===== src/rtl/rv_fetch_pkg.sv =====
// rv_fetch_pkg
//   Shared types and constants for the instruction-fetch front end and the
//   pipeline registers that follow it.
//   - NOP_INST         : bubble encoding (addi x0,x0,0)
//   - RESET_PC_DEFAULT : default first fetch address after reset
//   - fetch_state_e    : fetch sequencer states
//   - if_id_t          : contents of an IF/ID-style pipeline register
package rv_fetch_pkg;

  localparam logic [31:0] NOP_INST         = 32'h0000_0013;
  localparam logic [31:0] RESET_PC_DEFAULT = 32'h0000_0000;

  typedef enum logic [1:0] {
    IDLE = 2'd0,
    REQ  = 2'd1,
    WAIT = 2'd2,
    HOLD = 2'd3
  } fetch_state_e;

  typedef struct packed {
    logic [31:0] pc;
    logic [31:0] inst;
    logic        valid;
  } if_id_t;

endpackage


===== src/rtl/if_id_reg.sv =====
// if_id_reg
//   IF/ID pipeline register. Priority: bubble > load > hold. With no
//   control asserted it also loads a bubble, so an idle front end drains to
//   NOPs. A bubble keeps the last PC and clears valid. Resets to a bubble.
//   Ports:
//     clk, rst_n           clock, async active-low reset
//     load_i, hold_i,
//     bubble_i             register controls
//     pc_i, inst_i         instruction to capture on load
//     pc_o, inst_o, valid_o  register contents
module if_id_reg #(
  parameter logic [31:0] NOP_INST = rv_fetch_pkg::NOP_INST
) (
  input  logic        clk,
  input  logic        rst_n,
  input  logic        load_i,
  input  logic        hold_i,
  input  logic        bubble_i,
  input  logic [31:0] pc_i,
  input  logic [31:0] inst_i,
  output logic [31:0] pc_o,
  output logic [31:0] inst_o,
  output logic        valid_o
);
  import rv_fetch_pkg::*;

  if_id_t q_q, q_d;

  always_comb begin
    q_d = q_q;
    if (bubble_i) begin
      q_d.inst  = NOP_INST;
      q_d.valid = 1'b0;
    end else if (load_i) begin
      q_d.pc    = pc_i;
      q_d.inst  = inst_i;
      q_d.valid = 1'b1;
    end else if (!hold_i) begin
      q_d.inst  = NOP_INST;
      q_d.valid = 1'b0;
    end
  end

  // NOTE: state registers use non-blocking assignments so every flop samples
  // the pre-edge values, independent of block ordering.
  always_ff @(posedge clk or negedge rst_n) begin
    if (!rst_n) begin
      q_q <= '{pc: 32'h0, inst: NOP_INST, valid: 1'b0};
    end else begin
      q_q <= q_d;
    end
  end

  assign pc_o    = q_q.pc;
  assign inst_o  = q_q.inst;
  assign valid_o = q_q.valid;

endmodule


===== src/rtl/if_id_fetch_unit.sv =====
// if_id_fetch_unit
//   Pipeline front end: owns the PC, runs a one-outstanding req/gnt/rvalid
//   instruction-memory handshake, parks a returned word in a skid buffer
//   while the pipeline is stalled, and drops responses made stale by an
//   EX-stage redirect.
//   Ports:
//     clk, rst_n                 clock, async active-low reset
//     PCWrite, IF_ID_Write       hazard-unit stall controls (0 = stall)
//     flush, branch_target       EX redirect
//     imem_req, imem_addr        read request / address (= pc)
//     imem_gnt, imem_rvalid,
//     imem_rdata                 memory accept / response
//     id_pc, id_inst, id_valid   IF/ID register contents
module if_id_fetch_unit #(
  parameter logic [31:0] RESET_PC = rv_fetch_pkg::RESET_PC_DEFAULT,
  parameter logic [31:0] NOP_INST = rv_fetch_pkg::NOP_INST
) (
  input  logic        clk,
  input  logic        rst_n,
  input  logic        PCWrite,
  input  logic        IF_ID_Write,
  input  logic        flush,
  input  logic [31:0] branch_target,
  output logic        imem_req,
  output logic [31:0] imem_addr,
  input  logic        imem_gnt,
  input  logic        imem_rvalid,
  input  logic [31:0] imem_rdata,
  output logic [31:0] id_pc,
  output logic [31:0] id_inst,
  output logic        id_valid
);
  import rv_fetch_pkg::*;

  fetch_state_e state_q, state_d;
  logic [31:0]  pc_q, pc_d;
  logic         kill_q, kill_d;       // outstanding response belongs to a squashed path
  logic [31:0]  skid_pc_q, skid_pc_d;
  logic [31:0]  skid_inst_q, skid_inst_d;

  logic         stall;
  logic         deliver;
  logic [31:0]  deliver_pc;
  logic [31:0]  deliver_inst;

  assign stall = !PCWrite || !IF_ID_Write;

  // NOTE: every signal driven here gets a default first, so no path through
  // the case/if tree can leave it unassigned and infer a latch.
  always_comb begin
    state_d      = state_q;
    pc_d         = pc_q;
    kill_d       = kill_q;
    skid_pc_d    = skid_pc_q;
    skid_inst_d  = skid_inst_q;
    deliver      = 1'b0;
    deliver_pc   = pc_q;
    deliver_inst = imem_rdata;

    unique case (state_q)
      IDLE: state_d = REQ;

      REQ: begin
        if (imem_gnt) begin
          state_d = WAIT;
          // Granted request was for the old path; its data must be dropped.
          if (flush) kill_d = 1'b1;
        end
      end

      WAIT: begin
        if (imem_rvalid) begin
          if (kill_q || flush) begin
            kill_d  = 1'b0;
            state_d = REQ;
          end else if (!stall) begin
            deliver = 1'b1;
            pc_d    = pc_q + 32'd4;
            state_d = REQ;
          end else begin
            skid_pc_d   = pc_q;
            skid_inst_d = imem_rdata;
            state_d     = HOLD;
          end
        end else if (flush) begin
          kill_d = 1'b1;
        end
      end

      HOLD: begin
        deliver_pc   = skid_pc_q;
        deliver_inst = skid_inst_q;
        if (flush) begin
          state_d = REQ;
        end else if (!stall) begin
          deliver     = 1'b1;
          pc_d        = pc_q + 32'd4;
          skid_pc_d   = 32'h0;
          skid_inst_d = 32'h0;
          state_d     = REQ;
        end
      end

      default: state_d = IDLE;
    endcase

    // Redirect overrides everything else: new PC, empty skid buffer.
    if (flush) begin
      pc_d        = branch_target;
      skid_pc_d   = 32'h0;
      skid_inst_d = 32'h0;
    end
  end

  // NOTE: the skid buffer is reset too: it is a handful of flops, and a
  // defined value keeps the HOLD path free of X after an early flush.
  always_ff @(posedge clk or negedge rst_n) begin
    if (!rst_n) begin
      state_q     <= IDLE;
      pc_q        <= RESET_PC;
      kill_q      <= 1'b0;
      skid_pc_q   <= 32'h0;
      skid_inst_q <= 32'h0;
    end else begin
      state_q     <= state_d;
      pc_q        <= pc_d;
      kill_q      <= kill_d;
      skid_pc_q   <= skid_pc_d;
      skid_inst_q <= skid_inst_d;
    end
  end

  assign imem_req  = (state_q == REQ);
  assign imem_addr = pc_q;

  if_id_reg #(
    .NOP_INST (NOP_INST)
  ) u_if_id_reg (
    .clk      (clk),
    .rst_n    (rst_n),
    .load_i   (deliver),
    .hold_i   (stall),
    .bubble_i (flush),
    .pc_i     (deliver_pc),
    .inst_i   (deliver_inst),
    .pc_o     (id_pc),
    .inst_o   (id_inst),
    .valid_o  (id_valid)
  );

endmodule


===== config.mk =====
export PLATFORM = ihp-sg13g2
export DESIGN_NAME = if_id_fetch_unit
export DESIGN_NICKNAME = d
export VERILOG_FILES = /design/src/rtl/rv_fetch_pkg.sv /design/src/rtl/if_id_reg.sv /design/src/rtl/if_id_fetch_unit.sv
export SDC_FILE = /design/constraint.sdc
export NUM_CORES = 1
export LEC_CHECK = 0
export BUFFER_PORTS_ARGS = -buffer_cell sg13g2_buf_2
export CAP_MARGIN = 20
export CORE_MARGIN = 20
export CORE_UTILIZATION = 55
export DETAILED_ROUTE_END_ITERATION = 12
export PLACE_DENSITY_LB_ADDON = 0.1
export SYNTH_ARGS = -nofsm -noshare
export SYNTH_HDL_FRONTEND = slang
export SYNTH_HIERARCHICAL = 1
export SYNTH_SLANG_ARGS = --single-unit

===== constraint.sdc =====
create_clock -name clk -period 2.93 [get_ports clk]
set_clock_uncertainty 0.2 [all_clocks]
set_input_delay 0.4395 -clock clk [delete_from_list [all_inputs] [get_ports clk]]
set_output_delay 0.4395 -clock clk [all_outputs]
set_load 0.03 [all_outputs]

==> results_dict.tcl, run 1 <==
set metrics [dict create \
    period_share 0.7321 \
    postRouteAntennaNets 0 \
    numPortBuffers 168 \
    fin_nets 1116 \
    cts_hold_buffers 0 \
    postCtsSetupBuffers 0 \
    routed_wl_um 30950 \
    wl_metal3_um 13780 \
    fin_setup_tns_ns 0 \
    cts-resized-gates 0 \
    cts_buffers 49 \
    drt-pass1-iter-count 4 \
    drive_gt1_frac 0.2159 \
    core_region_area_um2 27070 \
    register_area_um2 8034 \
    boundaryPins 169 \
    cpPeakStageDelay_ns 0.27 \
    worst_path_max_delay_cell "buf_1" \
    cp.arrival_ns 2.19 \
    regToRegEndpoint "u_if_id_reg/pc_o[26]$_DFFE_PN0P_" \
    wl_metal2_um 16850 \
    ys_seq_area_frac 0.5255 \
    max_cap_viol_count 0 \
    r2r_cells 7 \
    ys_ff_latch 164 \
    grt_max_degree 17 \
    p_per_area_nw_per_um2 401.3 \
    gp_congestion 0.5514 \
    worstSetupStartpoint "state_q[1]$_DFFE_PN0P_" \
    required_ns 2.97 \
    holdPathStages 3 \
    placed_area_um2 16640 \
    vias 6600 \
    grt_pass1_wl_um 47710 \
    worstHoldStart "branch_target[7]" \
    grt_overflow 0 \
    drt_iter0_drc 227 \
    htreeDepth 5 \
    insertion_delay_ns 0.37 \
    rsz0062_at_grt "false" \
    cts_tree "done" \
    hold_class "primary input to flip-flop" \
    hold_viol 0 \
    synth_top_area_cell "dfrbpq_1" \
    final_cells 1047 \
    tap_cells 0 \
    leakage_uw 0.6763 \
    max-clock-path-buffers 3 \
    peakVddDrop_uv 5734 \
    min_to "imem_addr[7]$_DFFE_PN0P_" \
    initial_utilization 0.5647 \
    ys_types 34 \
    die_w_um 206.7 \
    finalSetupViolations 0 \
    drc 0 \
    highest_layer "Metal4" \
    worstSetupEndpointType "flip-flop" \
    synth_top_area_share 0.5255 \
    multiInputGateArea_um2 6202 \
    syn_area_um2 15290 \
    layout_min_cycle_time_ns 2.145 \
    synthesis.nets 862 \
    netlist_instances 791 \
    clock-root-buffer "buf_8" \
    start_kind "flip-flop" \
    fmax_ghz 0.4662 \
    critical_path_class "flip-flop to flip-flop" \
    yosysWarningCount 4 \
    crit_fanout 8 \
    r2r_start "state_q[1]$_DFFE_PN0P_" \
    rows 43 \
    n_fill_cell 1289 \
    syn_to_final_growth_pct 18.80 \
    crit_chain "nand3_1 -> a21o_1 -> nor2_1 -> nor2b_2 -> buf_1 -> buf_1 -> mux2_1" \
    diodes 0 \
    dp_cells 994 \
    vias_per_cell 6.304 \
    grt.total_usage 0.09662 \
    place_hpwl_um 24120 \
    grt_pass1_vias 6981 \
    dieHeight_um 206.7 \
    synthTopCellsByArea "dfrbpq_1 (53%), mux2_1 (12%), a21oi_1 (4.2%)" \
    worst_pin_slew_ns 0.5237 \
    final_cell_area_um2 18160 \
    drv_slew 0 \
    syn_area_per_cell_um2 19.33 \
    wl_metal4_um 326 \
    dieArea_um2 42740 \
    avgRoutedWirePerCell_um 29.56 \
    rrSetupSlack_ns 0.78 \
    drv_fanout 1 \
    violations "fanout limit" \
    path_clk_slew_ns 0.03 \
    cts.sinks 164 \
    status "complete, but fails checks" \
    crit_top_cell "buf_1" \
    relSlewSlack 0.7911 \
    antenna_found_initial 0 \
]
==> worst max-delay path by stage <==
| stage | end | slack [ns] | cells after the start |
|---|---|---|---|
| after floorplan | u_if_id_reg/pc_o[0]$_DFFE_PN0P_ | 1.24 | 9 |
| after CTS | u_if_id_reg/pc_o[26]$_DFFE_PN0P_ | 0.79 | 7 |
| after global placement | u_if_id_reg/pc_o[0]$_DFFE_PN0P_ | 0.61 | 8 |
| final | u_if_id_reg/pc_o[26]$_DFFE_PN0P_ | 0.78 | 7 |
| after detailed placement | u_if_id_reg/pc_o[26]$_DFFE_PN0P_ | 0.54 | 8 |
| after global routing | u_if_id_reg/pc_o[26]$_DFFE_PN0P_ | 0.62 | 7 |
==> metal layers <==
metal	track usage	vias up
Metal1	-	3391
Metal2	0.2441	3135
Metal3	0.1521	74
Metal4	0.0004198	0
Metal5	0	-
==> stage by stage <==
| stage | setup WS [ns] | utilization | total power, uW | hold slack, ns |
|---|---|---|---|---|
| after CTS | 0.7882 | 0.6709 | 7321 | 0.01514 |
| final | 0.7849 | 0.6709 | 7289 | 0.03607 |
| after floorplan | 1.240 | - | 4566 | 0.07915 |
| after global placement | 0.6122 | 0.6145 | 4936 | 0.09323 |
| after global routing | 0.6171 | 0.6709 | 7547 | 0.01961 |
| after detailed placement | 0.5356 | 0.6145 | 4959 | 0.09926 |
==> flip-flops by register name, summed over array words and instances, names as in the netlist <==
signal	count
u_if_id_reg/valid_o	1
imem_addr	32
state_q	2
kill_q	1
skid_inst_q	32
u_if_id_reg/inst_o	32
skid_pc_q	32
u_if_id_reg/pc_o	32
==> logic make-up after synthesis <==
kind of cell,Yosys count,share of synthesized area
mux,100,0.1188
simple gates,273,0.1707
flops,164,0.5255
xor+xnor,26,0.02469
compound gates,139,0.09150
buf+inv,89,0.06883
==> worst max-delay path: cells and delay by family (launching register included) <==
kind	cells	cell delay (ns)
muxes	1	0.22
AOI/OAI and AO/OA	1	0.22
and+or+nand+nor	3	0.61
DFF	1	0.24
buffers and inverters	2	0.52
==> synthesized netlist by cell type (all sizes together) <==
master  instances
a21o           34
nand2          66
xnor2          23
inv            14
nor2            8
nor4           20
nand3b         32
and2           34
and3            8
nor2b           6
mux2          100
dfrbpq        164
o21ai          31
a21oi          72
a22oi           2
nand3          41
nor3            4
nand2b         38
or3             2
buf            75
nand4           9
or2             1
xor2            3
or4             1
and4            3
==> layout by cell type, fill, tap and decap left out <==
cell type	instances
nor4_2	3
o21ai_1	31
xnor2_1	23
nand2b_1	38
a22oi_1	2
a21o_1	34
xor2_1	3
nor2b_2	1
or4_1	1
a21oi_2	2
and3_1	8
nand2_2	1
nand4_1	9
nor4_1	17
and4_1	3
nor2b_1	5
inv_1	18
mux2_1	99
dfrbpq_1	164
buf_1	109
nor3_1	4
nor2_1	8
nand3_1	41
or2_1	1
nand3b_1	32
nand2_1	65
buf_8	33
buf_16	16
or3_1	2
and2_1	34
buf_2	169
a21oi_1	70
mux2_2	1
==> where the power goes <==
group          internal [uW]  switching [uW]  total (uW)
clock                   1620             737        2360
combinational            640             722        1360
sequential              3420             149        3570
total                   5680            1610        7290
==> layout make-up <==
type | count | share of cell area
multi-input combinational | 538 | 0.3415
inverter | 14 | 0.004196
sequential | 164 | 0.4424
timing repair buffer | 278 | 0.1280
clock buffer | 49 | 0.08282
clock inverter | 4 | 0.001199
Power figures use the tool's default switching activity.
==> inputs of run 2 (changes only) <==
==> constraint.sdc (replaced) <==
create_clock -name clk -period 2.11 [get_ports clk]
set_clock_uncertainty 0.2 [all_clocks]
set_input_delay 0.3165 -clock clk [delete_from_list [all_inputs] [get_ports clk]]
set_output_delay 0.3165 -clock clk [all_outputs]
set_load 0.03 [all_outputs]
==> run 2 against run 1 <==
  * The flow still finishes with violations (fanout limit)
  * Power up 41%
  * Final cell count up 8.2%
  * Flip-flop and latch count stayed put
  * Largest power group unchanged
  * Die area unchanged
  * Global-route usage grew 0.63 points
  * Worst hold slack improved by 0.024 ns
  * Combinational power increased by 50%
  * Critical path type is now primary input to flip-flop
==> results_dict.tcl, run 2 (synthesis results as in run 1) <==
set metrics [dict create \
    final_common_cell "buf_2" \
    hold_slack_ns 0.05998 \
    dieArea_um2 42740 \
    cpPeakStageDelay_ns 0.35 \
    wl_metal4_um 665 \
    clock-root-buffer "buf_8" \
    antenna_found_initial 0 \
    finalSetupViolations 0 \
    cts.sinks 164 \
    tap_cells 0 \
    insertion_delay_ns 0.37 \
    violations "fanout limit" \
    die_w_um 206.7 \
    drv_fanout 1 \
    drt-pass1-iter-count 4 \
    avgRoutedWirePerCell_um 29.01 \
    period_share 0.8730 \
    core_region_area_um2 27070 \
    initial_utilization 0.5647 \
    start_kind "primary input" \
    critical_path_class "primary input to flip-flop" \
    placed_area_um2 16860 \
    routed_wl_um 32860 \
    register_area_um2 8034 \
    worstSetupEndpointType "flip-flop" \
    mostFrequentLayoutCells "buf_2 (180), dfrbpq_1 (164), buf_1 (114)" \
    fmax_ghz 0.5429 \
    diodes 0 \
    place_hpwl_um 24600 \
    hold_class "primary input to asynchronous set/reset pin" \
    crit_top_cell "buf_1" \
    hold_viol 0 \
    syn_to_final_growth_pct 27.30 \
    worst_path_max_delay_cell "dlygate4sd3_1" \
    max-clock-path-buffers 3 \
    layout_min_cycle_time_ns 1.842 \
    vias 6994 \
    fin_nets 1202 \
    drive_gt1_frac 0.2127 \
    rsz0062_at_grt "false" \
    relSlewSlack 0.8965 \
    boundaryPins 169 \
    cts_tree "done" \
    grt_pass1_wl_um 50930 \
    multiInputGateArea_um2 6202 \
    max_cap_viol_count 0 \
    cts_buffers 49 \
    grt_overflow 0 \
    numPortBuffers 168 \
    path_clk_slew_ns 0.03 \
    n_fill_cell 1190 \
    drv_slew 0 \
    grt_pass1_vias 7547 \
    peakVddDrop_uv 9143 \
    status "complete, but fails checks" \
    p_per_area_nw_per_um2 527.3 \
    grt_max_degree 17 \
    crit_fanout 8 \
    wl_metal2_um 17990 \
    required_ns 2.15 \
    dieHeight_um 206.7 \
    gp_congestion 0.5478 \
    worst_pin_slew_ns 0.2595 \
    cp.arrival_ns 1.88 \
    drt_iter0_drc 322 \
    leakage_uw 0.6287 \
    rows 43 \
    htreeDepth 5 \
    fin_setup_tns_ns 0 \
    wl_metal3_um 14210 \
    postRouteAntennaNets 0 \
    vias_per_cell 6.173 \
    drc 0 \
    grt.total_usage 0.1029 \
    crit_chain "dlygate4sd3_1 -> buf_2 -> nand2b_1 -> a21o_1 -> buf_1 -> buf_1 -> buf_1 -> nor4_1 -> xnor2_1 -> o21ai_1" \
    final_cell_area_um2 19460 \
]
-- run 2: what timing repair did --
item                      CTS  global route
hold buffers               66             0
resized for setup           0             0
setup buffers               0             0
hold endpoints to repair   66             0
-- run 2: area by class of cell --
| type | instances | share of cell area |
|---|---|---|
| Clock buffer | 49 | 0.07729 |
| Clock inverter | 4 | 0.001119 |
| Inverter | 14 | 0.003916 |
| Multi-Input combinational cell | 538 | 0.3187 |
| Sequential cell | 164 | 0.4128 |
| Timing Repair Buffer | 364 | 0.1862 |
-- run 2: worst paths after layout --
path | slack, ns | end | start | cells after the start
min in group clk | 0.09 | skid_inst_q[7]$_DFFE_PN0P_ | flush | 3
setup / recovery | 0.27 | imem_addr[15]$_DFFE_PN0P_ | imem_rvalid | 10
max in group asynchronous | 1.02 | skid_pc_q[11]$_DFFE_PN0P_ | rst_n | 4
setup reg to reg | 0.34 | imem_addr[15]$_DFFE_PN0P_ | state_q[0]$_DFFE_PN0P_ | 8
hold reg to reg | 0.11 | skid_pc_q[1]$_DFFE_PN0P_ | skid_pc_q[1]$_DFFE_PN0P_ | 1
hold / removal | 0.06 | skid_pc_q[19]$_DFFE_PN0P_ | rst_n | 1
-- run 2: power by group --
| group | switching (uW) | internal, uW | total (uW) |
|---|---|---|---|
| Sequential | 203 | 4750 | 4950 |
| Combinational | 1040 | 994 | 2040 |
| Clock | 1020 | 2250 | 3280 |
-- run 2: through the flow --
stage	util	power, uW	setup WS, ns	cells
CTS	0.7189	10300	0.3074	1133
finish	0.7189	10260	0.2680	1133
global placement	0.6227	6891	0.3147	1014
global route	0.7189	10620	0.1872	1133
detailed placement	0.6227	6938	0.2659	1014
floorplan	-	6340	0.5430	791
-- run 2: layer usage --
layer   vias to the layer above  share of wire  GRT usage
Metal1                     3552              -          -
Metal2                     3305           0.55     0.2638
Metal3                      137           0.43     0.1586
Metal4                        0          0.020  0.0009445
Metal5                        -              0          0
-- run 2: critical path: cells and delay by family --
kind | cells | cell delay, ns
AND/OR/NAND/NOR | 2 | 0.30
AO/OA/AOI/OAI | 2 | 0.25
buffers and inverters | 5 | 0.90
XOR/XNOR | 1 | 0.11
==> inputs of run 3 (changes only) <==
--- a/config.mk
+++ b/config.mk
@@ -11,6 +11,7 @@
 export CORE_UTILIZATION = 55
 export DETAILED_ROUTE_END_ITERATION = 12
 export PLACE_DENSITY_LB_ADDON = 0.1
+export SKIP_CTS_REPAIR_TIMING = 1
 export SYNTH_ARGS = -nofsm -noshare
 export SYNTH_HDL_FRONTEND = slang
 export SYNTH_HIERARCHICAL = 1
==> constraint.sdc (replaced) <==
create_clock -name clk -period 2.06 [get_ports clk]
set_clock_uncertainty 0.2 [all_clocks]
set_input_delay 0.309 -clock clk [delete_from_list [all_inputs] [get_ports clk]]
set_output_delay 0.309 -clock clk [all_outputs]
set_load 0.03 [all_outputs]
==> run 3 against run 2 <==
  * The run ends with hold timing, fanout limit unresolved
  * Worst hold slack worse by 0.063 ns
  * Wire length down 0.71%
  * Sequential share of layout area increased by 0.077 points
==> results_dict.tcl, run 3 (synthesis results as in run 1) <==
set metrics [dict create \
    status "complete, but fails checks" \
    violations "hold timing, fanout limit" \
    rows 43 \
    drv_slew 0 \
    hold_slack_ns -0.003454 \
    htreeDepth 5 \
    hold_class "primary input to flip-flop" \
    clock-root-buffer "buf_8" \
    worst_pin_slew_ns 0.3930 \
    core_region_area_um2 27070 \
    worstSetupEndpointType "flip-flop" \
    vias 6993 \
    diodes 0 \
    required_ns 2.11 \
    finalSetupViolations 0 \
    final_cell_area_um2 19430 \
    peakVddDrop_uv 6149 \
    boundaryPins 169 \
    start_kind "primary input" \
    place_hpwl_um 24580 \
    numPortBuffers 168 \
    mostFrequentLayoutCells "buf_2 (177), dfrbpq_1 (164), buf_1 (113)" \
    die_w_um 206.7 \
    fin_setup_tns_ns 0 \
    grt_overflow 0 \
    rrSetupSlack_ns 0.31 \
    rsz0062_at_grt "false" \
    max_cap_viol_count 0 \
    max-clock-path-buffers 3 \
    period_share 0.8952 \
    leakage_uw 0.6384 \
    antenna_found_initial 0 \
    hold_viol 1 \
    final_common_cell "buf_2" \
    drc 0 \
    grt.total_usage 0.09903 \
    cts.sinks 164 \
    grt_pass1_wl_um 49030 \
    path_clk_slew_ns 0.03 \
    fin_util 0.7175 \
    wl_metal2_um 17700 \
    insertion_delay_ns 0.37 \
    drive_gt1_frac 0.2117 \
    wl_metal4_um 813 \
    wl_metal3_um 14120 \
    dp_cells 1011 \
    placed_area_um2 16840 \
    initial_utilization 0.5647 \
    layout_min_cycle_time_ns 1.844 \
    syn_to_final_growth_pct 27.06 \
    tap_cells 0 \
    drt_iter0_drc 353 \
    dieArea_um2 42740 \
    final_cells 1129 \
    grt_pass1_vias 7126 \
    relSlewSlack 0.8433 \
    gp_congestion 0.5491 \
    p_per_area_nw_per_um2 539.9 \
    critical_path_class "primary input to flip-flop" \
    postRouteAntennaNets 0 \
    routed_wl_um 32630 \
    highest_layer "Metal4" \
    cts_tree "done" \
    avgRoutedWirePerCell_um 28.90 \
    fmax_ghz 0.5423 \
    n_fill_cell 1155 \
    cp.arrival_ns 1.89 \
    drt-pass1-iter-count 4 \
    crit_fanout 8 \
    fin_nets 1198 \
    dieHeight_um 206.7 \
    drv_fanout 1 \
    power_uw 10490 \
    vias_per_cell 6.194 \
    cts_buffers 49 \
    grt_max_degree 17 \
]
run 3: changes by cell type in the layout (fill, tap and decap cells not counted), sizes merged:
| cell | delta |
|---|---|
| dlygate4sd3 | -1 |
| buf | -3 |
run 3: final cells by class:
cell class	instances	area [um^2]	area share
inverter	14	76.20	0.003923
multi-input combinational	538	6202	0.3193
timing repair buffer	360	3587	0.1847
clock inverter	4	21.77	0.001121
clock buffer	49	1504	0.07743
sequential	164	8034	0.4136
run 3: per-layer routing:
| metal | GRT usage | up-vias |
|---|---|---|
| Metal4 | 0.0005247 | 0 |
| Metal3 | 0.1534 | 119 |
| Metal1 | - | 3558 |
| Metal2 | 0.2533 | 3316 |
| Metal5 | 0 | - |
run 3: final timing paths:
kind	startpoint	to	depth (start not counted)
max	imem_rvalid	imem_addr[18]$_DFFE_PN0P_	10
min	flush	kill_q$_DFFE_PN0P_	3
max reg2reg	state_q[0]$_DFFE_PN0P_	imem_addr[18]$_DFFE_PN0P_	8
min reg2reg	skid_inst_q[3]$_DFFE_PN0P_	skid_inst_q[3]$_DFFE_PN0P_	2
max in group asynchronous	rst_n	skid_pc_q[2]$_DFFE_PN0P_	3
min in group asynchronous	rst_n	u_if_id_reg/pc_o[13]$_DFFE_PN0P_	1
run 3: metrics by stage:
step                      setup slack (ns)  hold WS, ns
final                               0.2158    -0.003454
after global routing                0.1154     0.009875
after CTS                           0.3055      -0.1113
after detailed placement            0.2392      0.09459
after global placement              0.2751      0.09152
after floorplan                     0.5005      0.07915
run 3: worst max-delay path: stages:
cell and delay (ns):
dlygate4sd3_1 0.36, buf_2 0.10, nand2b_1 0.08, a21o_1 0.15, buf_1 0.16, buf_1 0.14, buf_1 0.14, nor4_1 0.24
xnor2_1 0.14, o21ai_1 0.07
run 3: where the power goes:
group / total (uW) / internal [uW] / switching, uW
registers: 5080 / 4860 / 216
logic: 2070 / 1010 / 1060
clock network: 3340 / 2310 / 1030
total: 10500 / 8170 / 2310
